### config.mk
export PLATFORM = asap7
export DESIGN_NAME = booth_r4_seq_mult_flat
export DESIGN_NICKNAME = d
export VERILOG_FILES = /design/src/rtl/booth_r4_seq_mult_pkg.sv /design/src/rtl/booth_r4_seq_mult_if.sv /design/src/rtl/booth_r4_seq_mult_pp_gen.sv /design/src/rtl/booth_r4_seq_mult.sv /design/src/flat_wrapper.sv
export SDC_FILE = /design/constraint.sdc
export NUM_CORES = 1
export LEC_CHECK = 0
export BUFFER_PORTS_ARGS = -buffer_cell BUFx2_ASAP7_75t_R
export CAP_MARGIN = 5
export CELL_PAD_IN_SITES_DETAIL_PLACEMENT = 1
export CELL_PAD_IN_SITES_GLOBAL_PLACEMENT = 2
export CORE_UTILIZATION = 42
export CORNER = BC
export CTS_CLUSTER_SIZE = 20
export DETAILED_ROUTE_END_ITERATION = 10
export PLACE_DENSITY_LB_ADDON = 0.15
export SLEW_MARGIN = 10
export SYNTH_ARGS = -nofsm -noshare
export SYNTH_HDL_FRONTEND = slang
export SYNTH_SLANG_ARGS = --single-unit
### constraint.sdc
# times in ps, capacitances in fF
create_clock -name clk -period 1160 [get_ports clk]
set_clock_uncertainty 15 [all_clocks]
set_input_delay 174 -clock clk [delete_from_list [all_inputs] [get_ports clk]]
set_output_delay 174 -clock clk [all_outputs]
set_load 1 [all_outputs]
### src/rtl/booth_r4_seq_mult_pkg.sv
`default_nettype none
// ============================================================================
// Module   : booth_pkg
// Purpose  : Shared types for the sequential radix-4 Booth multiplier:
//            controller states, Booth digit encoding and the triplet decoder.
// Revision : 1.0 - initial release
// ============================================================================
package booth_pkg;

    typedef enum logic [1:0] {
        IDLE = 2'd0,
        BUSY = 2'd1,
        DONE = 2'd2
    } state_t;

    typedef enum logic [2:0] {
        DIG_ZERO = 3'd0,
        DIG_POS1 = 3'd1,
        DIG_POS2 = 3'd2,
        DIG_NEG1 = 3'd3,
        DIG_NEG2 = 3'd4
    } digit_t;

    // Triplet is {y[2i+1], y[2i], y[2i-1]}.
    function automatic digit_t booth_decode(input logic [2:0] trip);
        digit_t d;
        case (trip)
            3'b001, 3'b010: d = DIG_POS1;
            3'b011:         d = DIG_POS2;
            3'b100:         d = DIG_NEG2;
            3'b101, 3'b110: d = DIG_NEG1;
            default:        d = DIG_ZERO;
        endcase
        return d;
    endfunction

endpackage
`default_nettype wire

### src/rtl/booth_r4_seq_mult_if.sv
`default_nettype none
// ============================================================================
// Module   : booth_r4_seq_mult_if
// Purpose  : Operand/result handshake bundle of the sequential Booth
//            multiplier. master = requester/consumer, slave = multiplier.
// Ports    : in_valid/in_ready/x_in/y_in/signed_mode (operand channel),
//            out_valid/out_ready/result_out (result channel), busy (status).
// Revision : 1.0 - initial release
// ============================================================================
interface booth_r4_seq_mult_if #(
    parameter int WIDTH = 16
);
    logic                   in_valid;
    logic                   in_ready;
    logic [WIDTH-1:0]       x_in;
    logic [WIDTH-1:0]       y_in;
    logic                   signed_mode;
    logic                   out_valid;
    logic                   out_ready;
    logic [2*WIDTH-1:0]     result_out;
    logic                   busy;

    modport master (
        output in_valid, x_in, y_in, signed_mode, out_ready,
        input  in_ready, out_valid, result_out, busy
    );

    modport slave (
        input  in_valid, x_in, y_in, signed_mode, out_ready,
        output in_ready, out_valid, result_out, busy
    );
endinterface
`default_nettype wire

### src/rtl/booth_r4_seq_mult_pp_gen.sv
`default_nettype none
// ============================================================================
// Module   : booth_r4_pp_gen
// Purpose  : Combinational partial-product selector for one radix-4 Booth
//            digit. Negative digits are produced as the one's complement;
//            the +1 is supplied as carry-in to the accumulator adder.
// Ports    : digit_i   - decoded Booth digit
//            x_ext_i   - multiplicand extended to WIDTH+2 bits
//            pp_o      - WIDTH+3-bit adder operand
//            neg_o     - carry-in completing the two's-complement negation
// Revision : 1.0 - initial release
// ============================================================================
module booth_r4_pp_gen
    import booth_pkg::*;
#(
    parameter int WIDTH = 16
) (
    input  digit_t              digit_i,
    input  logic [WIDTH+1:0]    x_ext_i,
    output logic [WIDTH+2:0]    pp_o,
    output logic                neg_o
);

    always_comb begin
        pp_o  = '0;
        neg_o = 1'b0;
        case (digit_i)
            DIG_POS1: pp_o = {x_ext_i[WIDTH+1], x_ext_i};
            DIG_POS2: pp_o = {x_ext_i, 1'b0};
            DIG_NEG1: begin
                pp_o  = ~{x_ext_i[WIDTH+1], x_ext_i};
                neg_o = 1'b1;
            end
            DIG_NEG2: begin
                pp_o  = ~{x_ext_i, 1'b0};
                neg_o = 1'b1;
            end
            default: begin
                pp_o  = '0;
                neg_o = 1'b0;
            end
        endcase
    end

endmodule
`default_nettype wire

### src/rtl/booth_r4_seq_mult.sv
`default_nettype none
// ============================================================================
// Module   : booth_r4_seq_mult
// Purpose  : Sequential radix-4 Booth multiplier, one digit per clock over a
//            single shared adder; signed or unsigned per transaction.
// Ports    : clk, rst (synchronous, active-high)
//            bus (slave) - operand/result valid/ready handshake + busy
// Revision : 1.0 - initial release
// ============================================================================
module booth_r4_seq_mult
    import booth_pkg::*;
#(
    parameter int WIDTH = 16
) (
    input  logic                    clk,
    input  logic                    rst,
    booth_r4_seq_mult_if.slave      bus
);

    localparam int ITER = WIDTH / 2 + 1;
    localparam int XW   = WIDTH + 2;        // extended operand width
    localparam int PPW  = WIDTH + 3;        // partial-product operand width
    localparam int ACCW = 2 * WIDTH + 4;    // accumulator width
    localparam int TOPW = ACCW - WIDTH;     // adder width (upper accumulator field)
    localparam int CNTW = $clog2(ITER);

    state_t             state_q, state_d;
    logic [XW-1:0]      x_q;
    logic [XW-1:0]      y_q;
    logic               yprev_q;            // y[2i-1] of the current triplet
    logic [ACCW-1:0]    acc_q;
    logic [CNTW-1:0]    cnt_q;
    logic [2*WIDTH-1:0] result_q;

    logic               in_ready;
    logic               accept;
    logic               last_digit;
    digit_t             digit;
    logic [PPW-1:0]     pp;
    logic               pp_neg;
    logic [TOPW-1:0]    top_sum;
    logic [ACCW-1:0]    acc_sum;
    logic               x_sx;
    logic               y_sx;

    assign in_ready   = !rst && ((state_q == IDLE) || ((state_q == DONE) && bus.out_ready));
    assign accept     = bus.in_valid && in_ready;
    assign last_digit = (cnt_q == CNTW'(ITER - 1));

    assign bus.in_ready   = in_ready;
    assign bus.out_valid  = (state_q == DONE);
    assign bus.busy       = (state_q == BUSY);
    assign bus.result_out = result_q;

    assign x_sx = bus.signed_mode & bus.x_in[WIDTH-1];
    assign y_sx = bus.signed_mode & bus.y_in[WIDTH-1];

    assign digit = booth_decode({y_q[1], y_q[0], yprev_q});

    booth_r4_pp_gen #(
        .WIDTH   (WIDTH)
    ) u_pp_gen (
        .digit_i (digit),
        .x_ext_i (x_q),
        .pp_o    (pp),
        .neg_o   (pp_neg)
    );

    // Partial products are always added at bit WIDTH. The accumulator is
    // shifted right by two after every digit except the last, so the total
    // shift is WIDTH bits and the final accumulator holds the exact product.
    assign top_sum = acc_q[ACCW-1:WIDTH] + {pp[PPW-1], pp} + TOPW'(pp_neg);
    assign acc_sum = {top_sum, acc_q[WIDTH-1:0]};

    always_comb begin
        state_d = state_q;
        case (state_q)
            IDLE:    if (accept) state_d = BUSY;
            BUSY:    if (last_digit) state_d = DONE;
            DONE:    if (bus.out_ready) state_d = accept ? BUSY : IDLE;
            default: state_d = IDLE;
        endcase
    end

    always_ff @(posedge clk) begin
        if (rst) begin
            state_q <= IDLE;
        end else begin
            state_q <= state_d;
        end
    end

    always_ff @(posedge clk) begin
        if (rst) begin
            x_q      <= '0;
            y_q      <= '0;
            yprev_q  <= 1'b0;
            acc_q    <= '0;
            cnt_q    <= '0;
            result_q <= '0;
        end else if (accept) begin
            x_q      <= {{2{x_sx}}, bus.x_in};
            y_q      <= {{2{y_sx}}, bus.y_in};
            yprev_q  <= 1'b0;
            acc_q    <= '0;
            cnt_q    <= '0;
        end else if (state_q == BUSY) begin
            if (last_digit) begin
                result_q <= acc_sum[2*WIDTH-1:0];
            end else begin
                acc_q   <= {{2{acc_sum[ACCW-1]}}, acc_sum[ACCW-1:2]};
                y_q     <= y_q >> 2;
                yprev_q <= y_q[1];
                cnt_q   <= cnt_q + 1'b1;
            end
        end
    end

endmodule
`default_nettype wire

### src/flat_wrapper.sv
// flat-port wrapper written by rule: the top's interface ports become plain ports
module booth_r4_seq_mult_flat import booth_pkg::*;
#(
    parameter int WIDTH = 16
)
  (clk, rst, bus_in_valid, bus_x_in, bus_y_in, bus_signed_mode, bus_out_ready, bus_in_ready, bus_out_valid, bus_result_out, bus_busy);
  booth_r4_seq_mult_if #(.WIDTH(WIDTH)) bus_i ();
  input  logic clk;
  input  logic rst;
  input wire logic [$bits(bus_i.in_valid)-1:0] bus_in_valid;
  input wire logic [$bits(bus_i.x_in)-1:0] bus_x_in;
  input wire logic [$bits(bus_i.y_in)-1:0] bus_y_in;
  input wire logic [$bits(bus_i.signed_mode)-1:0] bus_signed_mode;
  input wire logic [$bits(bus_i.out_ready)-1:0] bus_out_ready;
  output wire logic [$bits(bus_i.in_ready)-1:0] bus_in_ready;
  output wire logic [$bits(bus_i.out_valid)-1:0] bus_out_valid;
  output wire logic [$bits(bus_i.result_out)-1:0] bus_result_out;
  output wire logic [$bits(bus_i.busy)-1:0] bus_busy;
  assign bus_i.in_valid = bus_in_valid;
  assign bus_i.x_in = bus_x_in;
  assign bus_i.y_in = bus_y_in;
  assign bus_i.signed_mode = bus_signed_mode;
  assign bus_i.out_ready = bus_out_ready;
  assign bus_in_ready = bus_i.in_ready;
  assign bus_out_valid = bus_i.out_valid;
  assign bus_result_out = bus_i.result_out;
  assign bus_busy = bus_i.busy;
  booth_r4_seq_mult #(.WIDTH(WIDTH)) u_core (.clk(clk), .rst(rst), .bus(bus_i));
endmodule
Word level (Yosys, flattened, before mapping). Cells that the tools add are included.

Reduce and logical (&&, ||, !) cells: 15. Eq/ne operators: 17. $add $sub $neg: 3. Bitwise logic cells: 6. Mux-type cells: 11.

Operators by type and width (number): 19-bit one-hot mux with 4 select lines (1); 18-bit 2-to-1 mux (3); 19-bit NOT (2); 18-bit by 19-bit adder with 20-bit output (1); 20-bit by 1-bit adder with 20-bit output (1); 3-bit by 2-bit equality test with 1-bit output, second input constant (4); 3-bit equality test, second input constant (4); 3-bit one-hot mux with 4 select lines (1); 2-bit OR reduction (4); 3-bit by 1-bit equality test with 1-bit output, second input constant (2); 2-bit 2-to-1 mux (3); 2-bit by 1-bit inequality test with 1-bit output, second input constant (3); 2-bit one-hot mux with 3 select lines (1); 3-bit AND reduction (2); 4-bit by 1-bit adder with 4-bit output, second input constant (1); 4-bit equality test, second input constant (1); 2-bit AND reduction (2); 1-bit logical AND (3); 1-bit AND (2); 2-bit by 1-bit equality test with 1-bit output, second input constant (1); 2-bit equality test, second input constant (1); 2-bit zero test (1); 1-bit 2-to-1 mux (2); 2-bit inequality test, second input constant (1); other kinds (4) (5).

Logic and storage cells: 59. Output and inout bits: 35. Flip-flop bits (word level): 108. Input port bits: 37.

Depth between registers and ports, before layout. Gate-level depths: netlist (run 1).

Word-level depth: 8. Mapped depth: 16. Depth with buffers taken out: 13.

By module. Synthesis (run 1) repeated with hierarchy kept, for this count alone.

Cells, all modules: 733. Area total of the unflattened synthesis: 90.542 µm².

Modules (own cells, without submodules): booth_r4_seq_mult (area an instance 80.219 µm², cells an instance 643, times used 1, seq. area each 31.201 µm²); booth_r4_pp_gen (area an instance 10.323 µm², cells an instance 90, times used 1, seq. area each 0.000 µm²).

Least setup slack after synthesis (run 1). OpenSTA, ideal clock, no wires.

Kind: input -> output. From: in rst. To: out bus_in_ready. Stages on the path: 3. Required time: 971.0 ps. Arrival: 224.2 ps. Slack: 746.8 ps. Cell sequence: INVx1 > OA211x2 > BUFx2.

Word-level cells in the longest chain between the ends: 2.

Ends and longest elaborated chain: from (decl) (RTL line flat_wrapper.sv:9) `input logic rst;`; 1-bit zero test (RTL line booth_r4_seq_mult.sv:46) `assign in_ready = !rst && ((state_q == IDLE) || ((state_q == DONE) && bus.out_ready));`; 1-bit logical AND (RTL line booth_r4_seq_mult.sv:46); to (decl) (RTL line flat_wrapper.sv:15) `output wire logic [$bits(bus_i.in_ready)-1:0] bus_in_ready;`.

No other way between the ends.

Final worst setup path (run 1). Ends and elaborated chain as after synthesis.

==> results of run 1 <==
[worst max-delay path: stages]
cell and delay [ps]:
BUFx2 33, INVx1 11, BUFx3 28, OA211x2 61, BUFx2 20
[flip-flops by register name (all words and copies together) (netlist names)]
signal                 flops
u_core.bus.result_out     32
u_core.y_q                17
u_core.yprev_q             1
u_core.x_q                17
u_core.state_q             2
u_core.cnt_q               4
u_core.acc_q              33
[report_power, final]
| group | internal (mW) | leakage (nW) | switching, mW |
|---|---|---|---|
| Sequential | 0.145 | 17.4 | 0.00732 |
| Clock | 0.0341 | 1.56 | 0.0514 |
| Combinational | 0.0428 | 48.3 | 0.0434 |
[kinds of logic after synthesis]
kind of cell | Yosys count | synth area share
compound gates | 235 | 0.299
buf+inv | 168 | 0.102
simple gates | 168 | 0.163
flops | 106 | 0.332
xor+xnor | 46 | 0.0798
fa+ha+maj | 16 | 0.0241
[worst min-delay path by stage]
stage / cells after the start / slack [ps] / to / from
floorplan: 1 / 20 / u_core.y_q[2]$_SDFFE_PP0P_ / u_core.y_q[2]$_SDFFE_PP0P_
global placement: 1 / 21 / u_core.y_q[2]$_SDFFE_PP0P_ / u_core.y_q[2]$_SDFFE_PP0P_
detailed placement: 1 / 21 / u_core.y_q[2]$_SDFFE_PP0P_ / u_core.y_q[2]$_SDFFE_PP0P_
CTS: 1 / 22 / u_core.y_q[2]$_SDFFE_PP0P_ / u_core.y_q[2]$_SDFFE_PP0P_
global route: 1 / 23 / u_core.y_q[2]$_SDFFE_PP0P_ / u_core.y_q[2]$_SDFFE_PP0P_
finish: 1 / 22 / u_core.y_q[2]$_SDFFE_PP0P_ / u_core.y_q[2]$_SDFFE_PP0P_
[stage by stage]
stage | cell area [um^2] | setup WS, ps
after global placement | 97.2 | 596
after floorplan | 93.0 | 747
after CTS | 99.6 | 632
after detailed placement | 97.2 | 589
after global routing | 99.6 | 611
final | 99.6 | 618
[cell type report]
class	count	share of cell area
Sequential cell	106	0.310
Timing Repair Buffer	73	0.0537
Multi-Input combinational cell	465	0.529
Clock buffer	10	0.0136
Inverter	117	0.0518
Tap cell	108	0.0316
Clock inverter	5	0.00952
[per-layer routing]
layer / track usage / vias up / share of wire / routed length, um
M6: 0 / 0 / 0 / 0
M5: 0.0206 / 0 / 0.023 / 43
M1: - / 2602 / - / -
M2: 0.194 / 3517 / 0.46 / 853
M3: 0.150 / 197 / 0.46 / 849
M7: 0 / - / 0 / 0
M4: 0.0177 / 41 / 0.050 / 92
[placed cells by master, fill, tap and decap left out, types with 3 or more instances in the layout]
master / n
INVx1: 116
DFFHQNx1: 106
BUFx2: 71
OA211x2: 67
AO21x1: 65
NAND2x1: 48
OR3x1: 33
AND2x2: 31
XOR2x2: 26
OA21x2: 24
AO32x1: 19
XNOR2x2: 17
AND3x1: 17
AO31x2: 14
MAJx2: 14
AO221x1: 13
OR4x1: 12
NOR2x1: 12
AOI21x1: 12
OR2x2: 9
BUFx4: 9
OAI21x1: 5
AO22x1: 4
OA31x2: 4
AO21x2: 3
==> results.json, run 1 <==
{
  "tightest_slew_ps": 223,
  "cap_violations": 0,
  "area_delta_synth_final_pct": 7.01,
  "critPathCaptureType": "primary output",
  "async_flop_share": 0,
  "fp.coreArea_um2": 217,
  "yosys-top-cells-count": "116 x INVx1, 106 x DFFHQNx1, 67 x OA211x2",
  "crit_start": "rst",
  "final_cells": 884,
  "wl_mm": 1.84,
  "grt_pass1_wl_mm": 2.96,
  "std_cell_rows": 54,
  "clk_latency_ps": 52,
  "multiInputGateArea_um2": 52.7,
  "hold_viol": 0,
  "syn_area_um2": 93.0,
  "reg2regPathDepth": 12,
  "wire_per_inst_um": 2.08,
  "drtIter0Drc": 169,
  "viasPerCell": 7.19,
  "ys.flop_type": "DFFHQNx1",
  "cts_buffers": 9,
  "cp.arrival_ps": 353,
  "yosysMostFrequentCell": "INVx1",
  "root_buffer": "BUFx4",
  "clk_path_buf_depth": 2,
  "grt_pass1_vias": 6214,
  "drtPass1Iterations": 4,
  "cts_setup_buffers": 0,
  "cp-start-kind": "primary input",
  "power.leakage_nw": 67.2,
  "synthDominantCellAreaShare": 0.332,
  "yosysSeqAreaShare": 0.332,
  "critPathMaxFanout": 47,
  "dp_cells": 869,
  "post_synth_inst_count": 739,
  "cts.sinks": 106,
  "drtAntennaViolNets": 0,
  "layout-drive-gt1-share": 0.388,
  "r2r-start": "u_core.yprev_q$_SDFFE_PP0P_",
  "crit_end": "bus_in_ready",
  "start_util": 0.430,
  "p_total_mw": 0.325,
  "rsz0062_at_grt": "no",
  "hpwlAfterDp_mm": 1.32,
  "hold_buffers": 0,
  "fin_crit_ps": 542,
  "fin_util": 0.460,
  "ios": 72,
  "nNetsFinal": 811,
  "die_h_um": 16.9,
  "nFillCells": 1433,
  "synth_top_area_cell": "DFFHQNx1",
  "drcViolationCount": 0,
  "worst_hold_slack_ps": 21.6,
  "gp_congestion": 0.540,
  "diodes": 0,
  "cp.required_ps": 971,
  "finalSetupTns_ps": 0,
  "cts_resized": 0,
  "power_density_nw_per_um2": 3260,
  "status": "finished clean",
  "timing.rr.end": "u_core.acc_q[24]$_SDFFE_PP0P_",
  "dieArea_um2": 285,
  "grt_overflow_total": 0,
  "setup_viol": 0,
  "hold_class": "reg2reg",
  "synth_nets": 778,
  "fin_crit_sh": 0.467,
  "peakVddDrop_mv": 0.969,
  "drv_slew": 0,
  "gr-usage-all-layers": 0.0784,
  "grt_start_max_net_pins": 65,
  "synth_cell_type_count": 41,
  "rrSetupSlack_ps": 728,
  "ys_warn_count": 1,
  "max-slew-margin-rel": 0.302,
  "synth_area_per_cell_um2": 0.126,
  "io_buffer_count": 71,
  "ys_ff_latch": 106,
  "max_freq_mhz": 1850,
  "cts_tree": "built",
  "synth.top_cells.by_area": "DFFHQNx1 33%, OA211x2 8.4%, AO21x1 6.1%",
  "clk_pin_slew_worst_paths_ps": 24,
  "critPathKind": "in2out",
  "die_x_um": 16.9,
  "vias": 6357,
  "seq_area_um2": 30.9,
  "h-tree-depth": 3
}
(Power assumes the default switching activity.)
==> run 2, diff against run 1 <==
--- a/config.mk
+++ b/config.mk
@@ -9,7 +9,7 @@
 export CAP_MARGIN = 5
 export CELL_PAD_IN_SITES_DETAIL_PLACEMENT = 1
 export CELL_PAD_IN_SITES_GLOBAL_PLACEMENT = 2
-export CORE_UTILIZATION = 42
+export CORE_UTILIZATION = 35
 export CORNER = BC
 export CTS_CLUSTER_SIZE = 20
 export DETAILED_ROUTE_END_ITERATION = 10
==> constraint.sdc (replaced) <==
# times in ps, capacitances in fF
create_clock -name clk -period 490 [get_ports clk]
set_clock_uncertainty 15 [all_clocks]
set_input_delay 73.5 -clock clk [delete_from_list [all_inputs] [get_ports clk]]
set_output_delay 73.5 -clock clk [all_outputs]
set_load 1 [all_outputs]
==> run 2 against run 1 <==
Compared with the run above: critical path depth increased by 8; register-to-register slack got worse by 660 ps; clock power increased to 2.5 times the previous value; power increased by 140%; worst setup slack got worse by 550 ps; non-clock buffer count increased by 5; count of clock-buffer cells in the layout increased by 1; global-route usage decreased by 0.90 points; design area increased by 0.70%; largest power group unchanged.
==> results.json, run 2 (synthesis gave the netlist of run 1 again) <==
{
  "status": "finished clean",
  "die_x_um": 18.3,
  "cts_buffers": 9,
  "min_to": "u_core.x_q[3]$_SDFFE_PP0P_",
  "cp-start-kind": "register",
  "critPathCaptureType": "register",
  "largest_register_ffs": 33,
  "start_util": 0.353,
  "worst-path-buf-inv": 1,
  "viasPerCell": 6.99,
  "cp.arrival_ps": 448,
  "reg2regPathDepth": 13,
  "nNetsFinal": 816,
  "die_h_um": 18.3,
  "diodes": 0,
  "drtAntennaViolNets": 0,
  "rrSetupSlack_ps": 69,
  "peakVddDrop_mv": 2.93,
  "cts_tree": "built",
  "tightest_slew_ps": 226,
  "fin_crit_sh": 0.859,
  "max_freq_mhz": 2370,
  "area_delta_synth_final_pct": 7.76,
  "hold_buffers": 0,
  "hold_viol": 0,
  "power_density_nw_per_um2": 7790,
  "r2r-start": "u_core.y_q[0]$_SDFFE_PP0P_",
  "ios": 72,
  "grt_pass1_wl_mm": 3.08,
  "rsz0062_at_grt": "no",
  "final_cells": 902,
  "grt_overflow_total": 0,
  "cp_slowest_cell": "DFFHQNx1",
  "finalSetupTns_ps": 0,
  "crit_chain": "NAND2x1, AO21x1, OA211x2, FAx1, INVx1, FAx1, AND4x1, MAJx2, OR5x1, AO21x1, OA21x2, XOR2x2, OA211x2",
  "cts_resized": 0,
  "critPathMaxStageDelay_ps": 74,
  "hold_class": "in2reg",
  "clk_path_buf_depth": 2,
  "cap_violations": 0,
  "grt_pass1_vias": 6219,
  "layout-drive-gt1-share": 0.393,
  "final_cell_mix": "116 x INVx1, 106 x DFFHQNx1, 72 x BUFx2",
  "fin_crit_ps": 421,
  "h-tree-depth": 3,
  "hpwlAfterDp_mm": 1.39,
  "layout_commonest_cell": "INVx1",
  "critPathTopFamily": "simple AND/OR/NAND/NOR gates",
  "cp.required_ps": 517,
  "dieArea_um2": 335,
  "gp_congestion": 0.540,
  "fp.coreArea_um2": 263,
  "root_buffer": "BUFx4",
  "wl_mm": 1.92,
  "setup_viol": 0,
  "drcViolationCount": 0,
  "timing.rr.end": "u_core.bus.result_out[26]$_SDFFE_PP0P_",
  "drv_slew": 0,
  "critPathKind": "reg2reg",
  "critPathMaxFanout": 15,
  "max-slew-margin-rel": 0.294,
  "cts_setup_buffers": 0,
  "std_cell_rows": 60,
  "grt_start_max_net_pins": 65,
  "cts.sinks": 106,
  "clk_pin_slew_worst_paths_ps": 29,
  "clk_latency_ps": 54,
  "wire_per_inst_um": 2.13,
  "fin_util": 0.381,
  "whs_path_depth": 2,
  "gr-usage-all-layers": 0.0693,
  "nFillCells": 1578,
  "drtIter0Drc": 142,
  "drtPass1Iterations": 4,
  "vias": 6306,
  "io_buffer_count": 71,
  "dp_cells": 886,
  "power.leakage_nw": 67.7,
  "hold_path_startpoint": "bus_x_in[3]",
  "max_flop_register": "u_core.acc_q"
}
[run 2: cell types whose count changed in the layout (fill, tap and decap cells not counted), sizes merged]
cell / previous run / this run
INV: 120 / 121
BUF: 83 / 89
CKINVDC: 2 / 1
[run 2: layout make-up]
cell class | count | area, um^2 | share of cell area
multi-input cells | 465 | 52.7 | 0.525
flip-flops and latches | 106 | 30.9 | 0.308
repair buffers | 78 | 5.79 | 0.0577
inverters | 117 | 5.16 | 0.0515
well taps | 120 | 3.50 | 0.0349
clock buffers | 11 | 1.43 | 0.0143
clock inverters | 5 | 0.787 | 0.00785
[run 2: worst max-delay path by stage]
stage                     slack (ps)                                      to                        from  cells after the start
after floorplan                  100  u_core.bus.result_out[28]$_SDFFE_PP0P_  u_core.y_q[1]$_SDFFE_PP0P_                     16
after global placement            77           u_core.acc_q[26]$_SDFFE_PP0P_  u_core.y_q[0]$_SDFFE_PP0P_                     12
after detailed placement          71  u_core.bus.result_out[28]$_SDFFE_PP0P_  u_core.y_q[0]$_SDFFE_PP0P_                     13
after CTS                         70  u_core.bus.result_out[26]$_SDFFE_PP0P_  u_core.y_q[0]$_SDFFE_PP0P_                     13
after global routing              53  u_core.bus.result_out[26]$_SDFFE_PP0P_  u_core.y_q[0]$_SDFFE_PP0P_                     13
final                             69  u_core.bus.result_out[26]$_SDFFE_PP0P_  u_core.y_q[0]$_SDFFE_PP0P_                     13
[run 2: where the power goes]
part / internal (mW) / total [mW] / switching [mW]
sequential: 0.344 / 0.363 / 0.0186
combinational: 0.102 / 0.203 / 0.101
clock: 0.0852 / 0.215 / 0.130
[run 2: routing by layer]
metal / wire, um / vias to the layer above / track usage / share of wire
M6: 0 / 0 / 0 / 0
M4: 84 / 44 / 0.0149 / 0.044
M5: 48 / 0 / 0.0195 / 0.025
M7: 0 / - / 0 / 0
M3: 863 / 185 / 0.129 / 0.45
M2: 926 / 3464 / 0.176 / 0.48
M1: - / 2613 / - / -
[run 2: per-stage QoR]
step / power, mW / hold WS (ps) / instance area [um^2] / worst slack (ps)
floorplan: 0.562 / 19.6 / 93.0 / 100
global placement: 0.579 / 20.8 / 98.0 / 77.1
detailed placement: 0.580 / 21.6 / 98.0 / 71.4
CTS: 0.789 / 12.4 / 100 / 70.0
global route: 0.806 / 11.0 / 100 / 53.3
finish: 0.781 / 14.1 / 100 / 68.9
==> run 3, diff against run 2 <==
--- a/config.mk
+++ b/config.mk
@@ -5,6 +5,7 @@
 export SDC_FILE = /design/constraint.sdc
 export NUM_CORES = 1
 export LEC_CHECK = 0
+export ABC_AREA = 1
 export BUFFER_PORTS_ARGS = -buffer_cell BUFx2_ASAP7_75t_R
 export CAP_MARGIN = 5
 export CELL_PAD_IN_SITES_DETAIL_PLACEMENT = 1
==> run 3 against run 2 <==
Compared with the run above: critical endpoint is now u_core.bus.result_out[30]$_SDFFE_PP0P_; count of clock-buffer cells in the layout shrank 1; core utilization grew 1.3 points; worst hold slack gained 1.1 ps; worst setup slack gained 33 ps; via count grew 3.9%.
==> results.json, run 3 <==
{
  "status": "finished clean",
  "max_flop_register": "u_core.acc_q",
  "ys_ff_latch": 106,
  "drv_slew": 0,
  "layout_commonest_cell": "INVx1",
  "async_flop_share": 0,
  "synth_comb_area_leader": "compound AO/OA/AOI/OAI gates",
  "ios": 72,
  "gr-usage-m3": 0.133,
  "setup_viol": 0,
  "synth_area_per_cell_um2": 0.118,
  "wl_mm": 1.98,
  "grt_pass1_wl_mm": 3.22,
  "synthDominantCellAreaShare": 0.325,
  "yosys-top-cells-count": "134 x INVx1, 106 x DFFHQNx1, 97 x NAND2x1",
  "hold_viol": 0,
  "die_h_um": 18.5,
  "cts_tree": "built",
  "cap_violations": 0,
  "max_freq_mhz": 2580,
  "synth_compound_area_frac": 0.340,
  "wire_per_inst_um": 2.02,
  "dieArea_um2": 342,
  "hpwlAfterDp_mm": 1.56,
  "synth_top_area_cell": "DFFHQNx1",
  "hold_class": "in2reg",
  "fin_crit_ps": 388,
  "drcViolationCount": 0,
  "final_cell_mix": "134 x INVx1, 106 x DFFHQNx1, 97 x NAND2x1",
  "viasPerCell": 6.68,
  "pre_cts_ws_ps": 108,
  "finalSetupTns_ps": 0,
  "diodes": 0,
  "cts_setup_buffers": 0,
  "std_cell_rows": 60,
  "start_util": 0.358,
  "gr-usage-all-layers": 0.0715,
  "synth_cell_type_count": 29,
  "root_buffer": "BUFx4",
  "critPathCaptureType": "register",
  "clk_pin_slew_worst_paths_ps": 30,
  "vias": 6551,
  "synth.top_cells.by_area": "DFFHQNx1 32%, AOI21x1 9.2%, NAND2x1 8.9%",
  "cts_buffers": 9,
  "top_usage_layer": "M2",
  "cts.sinks": 106,
  "rsz0062_at_grt": "no",
  "clk_path_buf_depth": 2,
  "critPathKind": "reg2reg",
  "p_total_mw": 0.879,
  "drtPass1Iterations": 3,
  "h-tree-depth": 3,
  "power_density_nw_per_um2": 8390,
  "synth-simple-area-share": 0.198,
  "ys.flop_type": "DFFHQNx1",
  "grt_start_max_net_pins": 39,
  "io_buffer_count": 71,
  "ys_warn_count": 1,
  "yosysMostFrequentCell": "INVx1",
  "tightest_slew_ps": 173,
  "synth_nets": 845,
  "grt_pass1_vias": 6475,
  "drtIter0Drc": 58,
  "m2_usage": 0.184,
  "clk_latency_ps": 55,
  "max-slew-margin-rel": 0.458,
  "cp.required_ps": 515,
  "gp_congestion": 0.563,
  "hold_buffers": 0,
  "drtAntennaViolNets": 0,
  "cts_resized": 0,
  "fp.coreArea_um2": 266,
  "grt_util_m4": 0.0152,
  "grt_overflow_total": 0,
  "critPathMaxFanout": 12,
  "cp-start-kind": "register",
  "yosysSeqAreaShare": 0.325,
  "syn_area_um2": 95.2,
  "die_x_um": 18.5,
  "place_area_um2": 102,
  "power.leakage_nw": 65.9,
  "largest_register_ffs": 33,
  "area_delta_synth_final_pct": 9.97,
  "setup_slack_ps": 102,
  "nNetsFinal": 895,
  "yosys.area_share.adder": 0.00429,
  "fin_crit_sh": 0.791,
  "layout-drive-gt1-share": 0.267,
  "cp.arrival_ps": 413,
  "final_area_um2": 105,
  "synthXorXnorAreaFrac": 0.0372,
  "peakVddDrop_mv": 2.31,
  "post_synth_inst_count": 806
}
==> run 3: area by class of cell <==
type / instances / area (um^2)
Fill cell: 1672 / 161
Multi-Input combinational cell: 523 / 55.2
Sequential cell: 106 / 30.9
Inverter: 138 / 6.11
Timing Repair Buffer: 78 / 5.79
Tap cell: 120 / 3.50
Clock inverter: 6 / 1.87
Clock buffer: 10 / 1.36
==> run 3: final timing paths <==
| kind | depth (start not counted) | from | to | slack, ps |
|---|---|---|---|---|
| setup / recovery | 15 | u_core.y_q[0]$_SDFFE_PP0P_ | u_core.bus.result_out[30]$_SDFFE_PP0P_ | 102 |
| hold / removal | 2 | bus_x_in[9] | u_core.x_q[9]$_SDFFE_PP0P_ | 15 |
| setup reg to reg | 15 | u_core.y_q[0]$_SDFFE_PP0P_ | u_core.bus.result_out[30]$_SDFFE_PP0P_ | 102 |
| hold reg to reg | 1 | u_core.bus.result_out[1]$_SDFFE_PP0P_ | u_core.bus.result_out[1]$_SDFFE_PP0P_ | 22 |
==> run 3: logic make-up (layout without fill, tap and decap cells) <==
logic type,after synthesis,after routing
compound gates,301,301
xor+xnor,22,22
fa+ha+maj,2,2
buf+inv,177,232
flops,106,106
simple gates,198,198
==> run 3: metrics by stage <==
| stage | utilization | hold slack (ps) | instances |
|---|---|---|---|
| 3_3_place_gp | 0.382 | 21.6 | 965 |
| 4_1_cts | 0.394 | 15.0 | 981 |
| 5_1_grt | 0.394 | 12.6 | 981 |
| 2_1_floorplan | - | 20.1 | 806 |
| 3_5_place_dp | 0.382 | 21.8 | 965 |
| 6_report | 0.394 | 15.2 | 981 |
==> run 3: per-layer routing <==
layer / part of all wire / routed length [um] / vias to the layer above
M7: 0 / 0 / -
M6: 0 / 0 / 0
M5: 0.022 / 43 / 0
M4: 0.042 / 84 / 39
M3: 0.45 / 881 / 182
M2: 0.49 / 968 / 3611
M1: - / - / 2719
==> run 3: worst max-delay path, cell delays in order, from the launching register on <==
cell,delay (ps)
DFFHQNx1,63
NAND2x2,42
INVx2,30
OA21x2,23
OA21x2,18
FAx1,22
INVx1,20
FAx1,21
INVx1,16
OAI21x1,9
OAI21x1,11
AOI21x1,18
OAI21x1,13
AOI21x1,11
XNOR2x2,28
AOI21x1,9
==> run 3: where the power goes <==
group | switching (mW) | internal (mW)
logic | 0.179 | 0.109
clock network | 0.140 | 0.0878
registers | 0.0160 | 0.348
total | 0.335 | 0.545
